**src/rtl/ivector_init_pkg.sv**
```systemverilog
// +----------------------------------------------------------------------------+
// | ivector_init_pkg: shared types and payload packing for ivector_initiator   |
// | Revision: 1.0                                                              |
// +----------------------------------------------------------------------------+
`default_nettype none

package ivector_init_pkg;

  typedef enum logic [1:0] {
    IDLE  = 2'd0,
    SEND  = 2'd1,
    DRAIN = 2'd2,
    DONE  = 2'd3
  } state_t;

  localparam int LANE_TAG_W = 8;
  localparam logic [15:0] LFSR_SEED = 16'hACE1;

  // Lane tag sits above a seq field that wraps at DATA_WIDTH-LANE_TAG_W bits.
  function automatic logic [63:0] pack_payload(input logic [LANE_TAG_W-1:0] lane,
                                               input logic [63:0] seq,
                                               input int data_w);
    logic [63:0] mask;
    mask = (64'd1 << (data_w - LANE_TAG_W)) - 64'd1;
    return ({56'd0, lane} << (data_w - LANE_TAG_W)) | (seq & mask);
  endfunction

endpackage

`default_nettype wire

```
**src/rtl/rr_arbiter.sv**
```systemverilog
// +----------------------------------------------------------------------------+
// | rr_arbiter: round-robin pick of the first requester after the last grant   |
// | Revision: 1.0                                                              |
// +----------------------------------------------------------------------------+
`default_nettype none

module rr_arbiter #(
  parameter int N     = 10,
  parameter int IDX_W = 4
) (
  input  logic [N-1:0]     i_req,
  input  logic [IDX_W-1:0] i_last,
  output logic [N-1:0]     o_gnt,
  output logic [IDX_W-1:0] o_gnt_idx,
  output logic             o_any
);

  always_comb begin
    int j;
    j         = 0;
    o_gnt     = '0;
    o_gnt_idx = '0;
    o_any     = 1'b0;
    for (int k = 1; k <= N; k++) begin
      j = (int'(i_last) + k) % N;
      if (!o_any && i_req[j]) begin
        o_any     = 1'b1;
        o_gnt[j]  = 1'b1;
        o_gnt_idx = IDX_W'(j);
      end
    end
  end

endmodule

`default_nettype wire

```
**src/rtl/ivector_initiator.sv**
```systemverilog
// +----------------------------------------------------------------------------+
// | ivector_initiator: IVector say/heard traffic initiator and ordering checker|
// | Optional IVECTOR_INIT_BACKPRESSURE_EN: LFSR-gated heard__RDY. Revision: 1.0|
// +----------------------------------------------------------------------------+
`default_nettype none

module ivector_initiator
  import ivector_init_pkg::*;
#(
  parameter int NUM_LANES   = 10,
  parameter int IDX_WIDTH   = 4,
  parameter int DATA_WIDTH  = 32,
  parameter int COUNT_WIDTH = 16,
  parameter int TIMEOUT     = 1024
) (
  input  logic                   CLK,
  input  logic                   nRST,
  input  logic                   start,
  input  logic [COUNT_WIDTH-1:0] num_msgs,
  output logic                   say__ENA,
  input  logic                   say__RDY,
  output logic [IDX_WIDTH-1:0]   say_meth,
  output logic [DATA_WIDTH-1:0]  say_v,
  input  logic                   heard__ENA,
  output logic                   heard__RDY,
  input  logic [IDX_WIDTH-1:0]   heard_meth,
  input  logic [DATA_WIDTH-1:0]  heard_v,
  output logic                   busy,
  output logic                   done,
  output logic [COUNT_WIDTH-1:0] err_count,
  output logic [IDX_WIDTH-1:0]   first_err_lane
);

  localparam int IDLE_W = $clog2(TIMEOUT + 1);
  localparam logic [COUNT_WIDTH-1:0] c_cnt_one = COUNT_WIDTH'(1);

  state_t r_state, w_state_nxt;
  logic [COUNT_WIDTH-1:0] r_sent    [NUM_LANES];
  logic [COUNT_WIDTH-1:0] r_recv    [NUM_LANES];
  logic [COUNT_WIDTH-1:0] r_exp_seq [NUM_LANES];
  logic [COUNT_WIDTH-1:0] r_num_msgs, r_err_count;
  logic [IDX_WIDTH-1:0]   r_last_gnt, r_first_err_lane;
  logic [IDLE_W-1:0]      r_idle;

  logic [NUM_LANES-1:0]  w_req, w_gnt, w_pend;
  logic [IDX_WIDTH-1:0]  w_gnt_idx, w_pend_idx, w_hl, w_err_lane;
  logic [DATA_WIDTH-1:0] w_exp_v;
  logic w_any, w_base_rdy, w_accept, w_lane_ok, w_heard_err, w_idle_tick;
  logic w_timeout, w_err, w_say_fire, w_start;

  rr_arbiter #(.N(NUM_LANES), .IDX_W(IDX_WIDTH)) u_arb (
    .i_req     (w_req),
    .i_last    (r_last_gnt),
    .o_gnt     (w_gnt),
    .o_gnt_idx (w_gnt_idx),
    .o_any     (w_any)
  );

  always_comb begin
    w_pend_idx = '0;
    for (int l = 0; l < NUM_LANES; l++) begin
      w_req[l]  = r_sent[l] < r_num_msgs;
      w_pend[l] = r_recv[l] != r_sent[l];
    end
    for (int l = NUM_LANES - 1; l >= 0; l--)
      if (w_pend[l]) w_pend_idx = IDX_WIDTH'(l);
  end

  assign w_start    = start && (r_state == IDLE || r_state == DONE);
  assign w_say_fire = (r_state == SEND) && w_any && say__RDY;
  assign say__ENA   = w_say_fire;
  assign say_meth   = w_gnt_idx;
  assign say_v      = DATA_WIDTH'(pack_payload(LANE_TAG_W'(w_gnt_idx),
                                               64'(r_sent[w_gnt_idx]), DATA_WIDTH));

  assign w_base_rdy = (r_state == SEND) || (r_state == DRAIN);
  assign w_accept   = heard__ENA && heard__RDY;
  assign w_lane_ok  = int'(heard_meth) < NUM_LANES;
  assign w_hl       = w_lane_ok ? heard_meth : '0;
  assign w_exp_v    = DATA_WIDTH'(pack_payload(LANE_TAG_W'(w_hl),
                                               64'(r_exp_seq[w_hl]), DATA_WIDTH));
  // An indication on a lane with nothing outstanding is unsolicited.
  assign w_heard_err = w_accept && (!w_lane_ok || !w_pend[w_hl] || heard_v != w_exp_v);

`ifdef IVECTOR_INIT_BACKPRESSURE_EN
  logic [15:0] r_lfsr;
  always_ff @(posedge CLK) begin
    if (!nRST) r_lfsr <= LFSR_SEED;
    else       r_lfsr <= {r_lfsr[14:0], r_lfsr[15] ^ r_lfsr[13] ^ r_lfsr[12] ^ r_lfsr[10]};
  end
  assign heard__RDY  = w_base_rdy & r_lfsr[0];
  assign w_idle_tick = (r_state == DRAIN) && heard__RDY && !w_accept;
`else
  assign heard__RDY  = w_base_rdy;
  assign w_idle_tick = (r_state == DRAIN) && !w_accept;
`endif

  assign w_timeout  = w_idle_tick && (|w_pend) && (r_idle == IDLE_W'(TIMEOUT - 1));
  assign w_err      = w_heard_err || w_timeout;
  assign w_err_lane = w_timeout ? w_pend_idx : heard_meth;

  always_ff @(posedge CLK) begin
    if (!nRST) r_state <= IDLE;
    else       r_state <= w_state_nxt;
  end

  always_comb begin
    w_state_nxt = r_state;
    case (r_state)
      IDLE, DONE: if (start) w_state_nxt = SEND;
      SEND:       if (!w_any) w_state_nxt = DRAIN;
      DRAIN:      if (!(|w_pend) || w_timeout) w_state_nxt = DONE;
      default:    w_state_nxt = IDLE;
    endcase
  end

  always_ff @(posedge CLK) begin
    if (!nRST || w_start) begin
      for (int l = 0; l < NUM_LANES; l++) begin
        r_sent[l]    <= '0;
        r_recv[l]    <= '0;
        r_exp_seq[l] <= '0;
      end
      r_num_msgs       <= nRST ? num_msgs : '0;
      r_last_gnt       <= IDX_WIDTH'(NUM_LANES - 1);
      r_idle           <= '0;
      r_err_count      <= '0;
      r_first_err_lane <= '0;
    end else begin
      for (int l = 0; l < NUM_LANES; l++) begin
        if (w_say_fire && w_gnt[l]) r_sent[l] <= r_sent[l] + c_cnt_one;
        if (w_accept && w_lane_ok && w_hl == IDX_WIDTH'(l)) begin
          r_recv[l]    <= r_recv[l] + c_cnt_one;
          r_exp_seq[l] <= r_exp_seq[l] + c_cnt_one;
        end
      end
      if (w_say_fire) r_last_gnt <= w_gnt_idx;
      if (r_state != DRAIN || w_accept) r_idle <= '0;
      else if (w_idle_tick)             r_idle <= r_idle + IDLE_W'(1);
      if (w_err) begin
        if (r_err_count != '1) r_err_count <= r_err_count + c_cnt_one;
        if (r_err_count == '0) r_first_err_lane <= w_err_lane;
      end
    end
  end

  assign busy           = w_base_rdy;
  assign done           = (r_state == DONE);
  assign err_count      = r_err_count;
  assign first_err_lane = r_first_err_lane;

endmodule

`default_nettype wire
```
**config.mk**
```make
export PLATFORM = ihp-sg13g2
export DESIGN_NAME = ivector_initiator
export DESIGN_NICKNAME = d
export VERILOG_FILES = /design/src/rtl/ivector_init_pkg.sv /design/src/rtl/rr_arbiter.sv /design/src/rtl/ivector_initiator.sv
export SDC_FILE = /design/constraint.sdc
export NUM_CORES = 2
export LEC_CHECK = 0
export ABC_AREA = 0
export BUFFER_PORTS_ARGS = -buffer_cell sg13g2_buf_4
export CAP_MARGIN = 20
export CORE_MARGIN = 20
export CORE_UTILIZATION = 38
export CTS_CLUSTER_SIZE = 7
export DETAILED_ROUTE_END_ITERATION = 16
export SLEW_MARGIN = 20
export SYNTH_ARGS = -nofsm -noshare
export SYNTH_HDL_FRONTEND = slang
export SYNTH_SLANG_ARGS = --single-unit
```
**constraint.sdc**
```tcl
create_clock -name CLK -period 4.4 [get_ports CLK]
set_input_delay 0.44 -clock CLK [delete_from_list [all_inputs] [get_ports CLK]]
set_output_delay 0.44 -clock CLK [all_outputs]
set_load 0.01 [all_outputs]
```
==> results.py <==
metrics = {
    "die": {
        "taps": 0,
        "coreArea_um2": 194000,
        "die_y_um": 482,
        "die_w_um": 482,
        "initial_core_util": 0.384,
        "die_area_um2": 233000,
        "io_pins": 117,
        "rows": 116,
    },
    "detailed_routing": {
        "avgRoutedWirePerCell_um": 32.1,
        "drt_iter0_markers": 2776,
        "drc": 0,
        "avgViaCountPerCell": 6.51,
        "drt_pre_antenna_iters": 5,
        "vias": 37200,
        "routed_wl_mm": 184,
        "ant_nets": 0,
    },
    "synthesis": {
        "ys_seq_area_frac": 0.351,
        "yosysTopAreaCell": "dfrbpq_1",
        "ys_ff_latch": 533,
        "synth_cells": 5321,
        "synth_top_area_share": 0.351,
        "synth_area_leaders": "dfrbpq_1, buf_1, o21ai_1",
        "netlist_area_um2": 74300,
        "yosysWarnings": 13,
        "ys_types": 44,
        "avgSynthCellArea_um2": 14.0,
    },
    "cts": {
        "clock_sinks": 533,
        "cts_root_buffer": "buf_16",
        "clk_pin_slew_worst_paths_ps": 20,
        "cts.path.max_buffers": 3,
        "insertion_delay_ps": 350,
        "h-tree-depth": 4,
        "cts_tree": "done",
        "cts_buffers": 94,
    },
    "sta": {
        "setup_viol": 0,
        "slew_viol_final": 0,
        "timing.fmax_mhz": 234,
        "drv_fanout": 1,
        "fin_crit_sh": 0.971,
        "finalCriticalPeriod_ps": 4270,
        "max-slew-margin-rel": 0.632,
        "skew_ps": 21.6,
        "hold_viol_final": 0,
        "fin_ws_ps": 129,
        "tns_ps": 0,
        "tightest_slew_ps": 922,
    },
    "placed_design": {
        "gp_congestion": 0.585,
        "portBuffers": 104,
        "dpl.hpwl_mm": 149,
        "place_ws_ps": -144,
    },
    "finish": {
        "finalNetCount": 5774,
        "diodes": 0,
        "layout_common_cells": "tiehi, o21ai_1, dfrbpq_1",
        "final_common_cell": "tiehi",
        "nFillCells": 11900,
        "final_layout_size_suffix_gt1_frac": 0.0823,
        "area_growth_pct": 8.62,
    },
    "worst_setup_path": {
        "reg2reg_from": "r_num_msgs[15]",
        "endpoint_kind": "output port",
        "rr_worst_depth": 28,
        "critPathMaxFanout": 7,
        "cp-start-kind": "register",
        "arrival_ps": 3830,
        "reg2reg_slack_ps": 560,
        "required_ps": 3960,
        "worstReg2RegEnd": "r_sent[8][7]",
        "path_class": "reg2out",
    },
    "grt": {
        "grt_overflow": 0,
        "first_global_vias": 35100,
        "grt_antenna_before_repair": 0,
        "grt_max_degree": 17,
        "grt_first_pass_wirelength_mm": 266,
        "gr-usage-all-layers": 0.0993,
    },
    "hold_path": {
        "min_to": "r_idle[0]",
        "min_from": "r_idle[0]",
        "min_path_cells": 1,
        "hold_path_class": "reg2reg",
    },
    "power": {
        "switchingPower_uw": 3170,
        "seq_power_share": 0.471,
        "irDropWorstVdd_mv": 4.75,
        "power.share.clock": 0.345,
        "p_sw_frac": 0.224,
        "p_total_uw": 14100,
        "power_frac_comb": 0.184,
        "p_int_uw": 10900,
        "total_leakage_power_uw": 7.46,
        "p_per_area_nw_per_um2": 175,
    },
    "run_status": {
        "violations": "fanout limit",
        "outcome": "finished, violations left",
    },
    "run": {
        "cap_violations": 0,
    },
}
## worst max-delay path, cell delays in order, from the launching register on
cell and delay [ps]:
dfrbpq_2 220, buf_1 90, xor2_1 100, nor4_2 210
nand4_1 180, a221oi_1 120, buf_2 140, a21oi_2 130
buf_1 110, a21oi_1 110, and3_1 160, nand4_1 130
buf_2 120, a221oi_1 190, buf_2 140, and4_1 180
or4_1 120, nand2_2 90, buf_8 100, buf_4 120
mux4_1 290, nor2_1 70, nor4_2 200, buf_4 160
## worst max-delay path by stage
stage	from	to	slack [ps]
finish	r_num_msgs[15]	say_v[9]	130
detailed placement	r_num_msgs[7]	say_v[0]	-140
global route	r_num_msgs[10]	say_v[0]	-70
CTS	r_num_msgs[12]	say_v[0]	4
floorplan	r_num_msgs[12]	say_v[3]	1180
global placement	r_num_msgs[7]	say_v[0]	-190
## flip-flops by register name (all words and copies together) (netlist names), 4 cells and up
register and count:
err_count 16, r_num_msgs 16, r_last_gnt 4, first_err_lane 4
r_recv 160, r_exp_seq 160, r_idle 11, r_sent 160
## cell usage after synthesis, drive strengths merged
master       count
tiehi            1
or2             26
nand3b          18
nor2           455
and3            55
xor2           204
buf            921
nand2          520
or3             59
o21ai          520
tielo            1
or4             14
xnor2          147
nor2b           85
nand2b         111
and4            28
nand4          106
dfrbpq         533
and2           169
nand3          265
a21o            61
inv            176
a21oi          240
dlygate4sd2      2
mux2           192
mux4            17
nor3           120
a221oi          74
a22oi           90
nor4           111
## area by class of cell
class | instances | area, µm² | share of cell area
Clock buffer | 98 | 4450 | 0.0551
Clock inverter | 1 | 5.44 | 0.0000674
Inverter | 176 | 1000 | 0.0124
Multi-Input combinational cell | 3687 | 38500 | 0.477
Sequential cell | 533 | 26100 | 0.324
Tie cell | 545 | 3960 | 0.0490
Timing Repair Buffer | 680 | 6640 | 0.0823
## power groups by stage
stage               clock network, µW  logic [µW]  registers (µW)
floorplan                           0        1720            6670
global placement                    0        2350            6710
detailed placement                  0        2360            6710
CTS                              4890        2420            6660
global route                     5090        2760            6660
finish                           4870        2600            6660
## metrics by stage
stage | utilization | std cells | hold WS (ps) | cell area [µm²]
after floorplan | - | 5864 | 270 | 78200
after global placement | 0.387 | 5517 | 288 | 75000
after detailed placement | 0.387 | 5517 | 292 | 75000
after CTS | 0.412 | 5654 | 271 | 79900
after global routing | 0.417 | 5720 | 253 | 80700
final | 0.417 | 5720 | 300 | 80700
## layer usage
metal,track usage,wire [µm]
Metal3,0.162,81500
Metal2,0.231,85100
Metal4,0.0111,16200
Metal5,0.000365,785
## cell families (layout without fill, tap and decap cells)
group                     count (synthesis)  count (layout)  share of synthesized area
and+or+nand+nor                        2142            2142                      0.260
buffers and inverters                  1099             955                      0.132
AOI/OAI and AO/OA                       985             985                      0.132
DFF                                     533             533                      0.351
xor gates and xnor gates                351             351                     0.0686
muxes                                   209             209                     0.0556
other                                     2             545                   0.000195
## timing repair
action / CTS / global route
pin swaps: 22 / 49
hold buffers: 0 / 0
gates resized for setup: 34 / 72
setup endpoints to repair: 19 / 17
setup buffers: 38 / 66
Power figures use the tool's default switching activity.
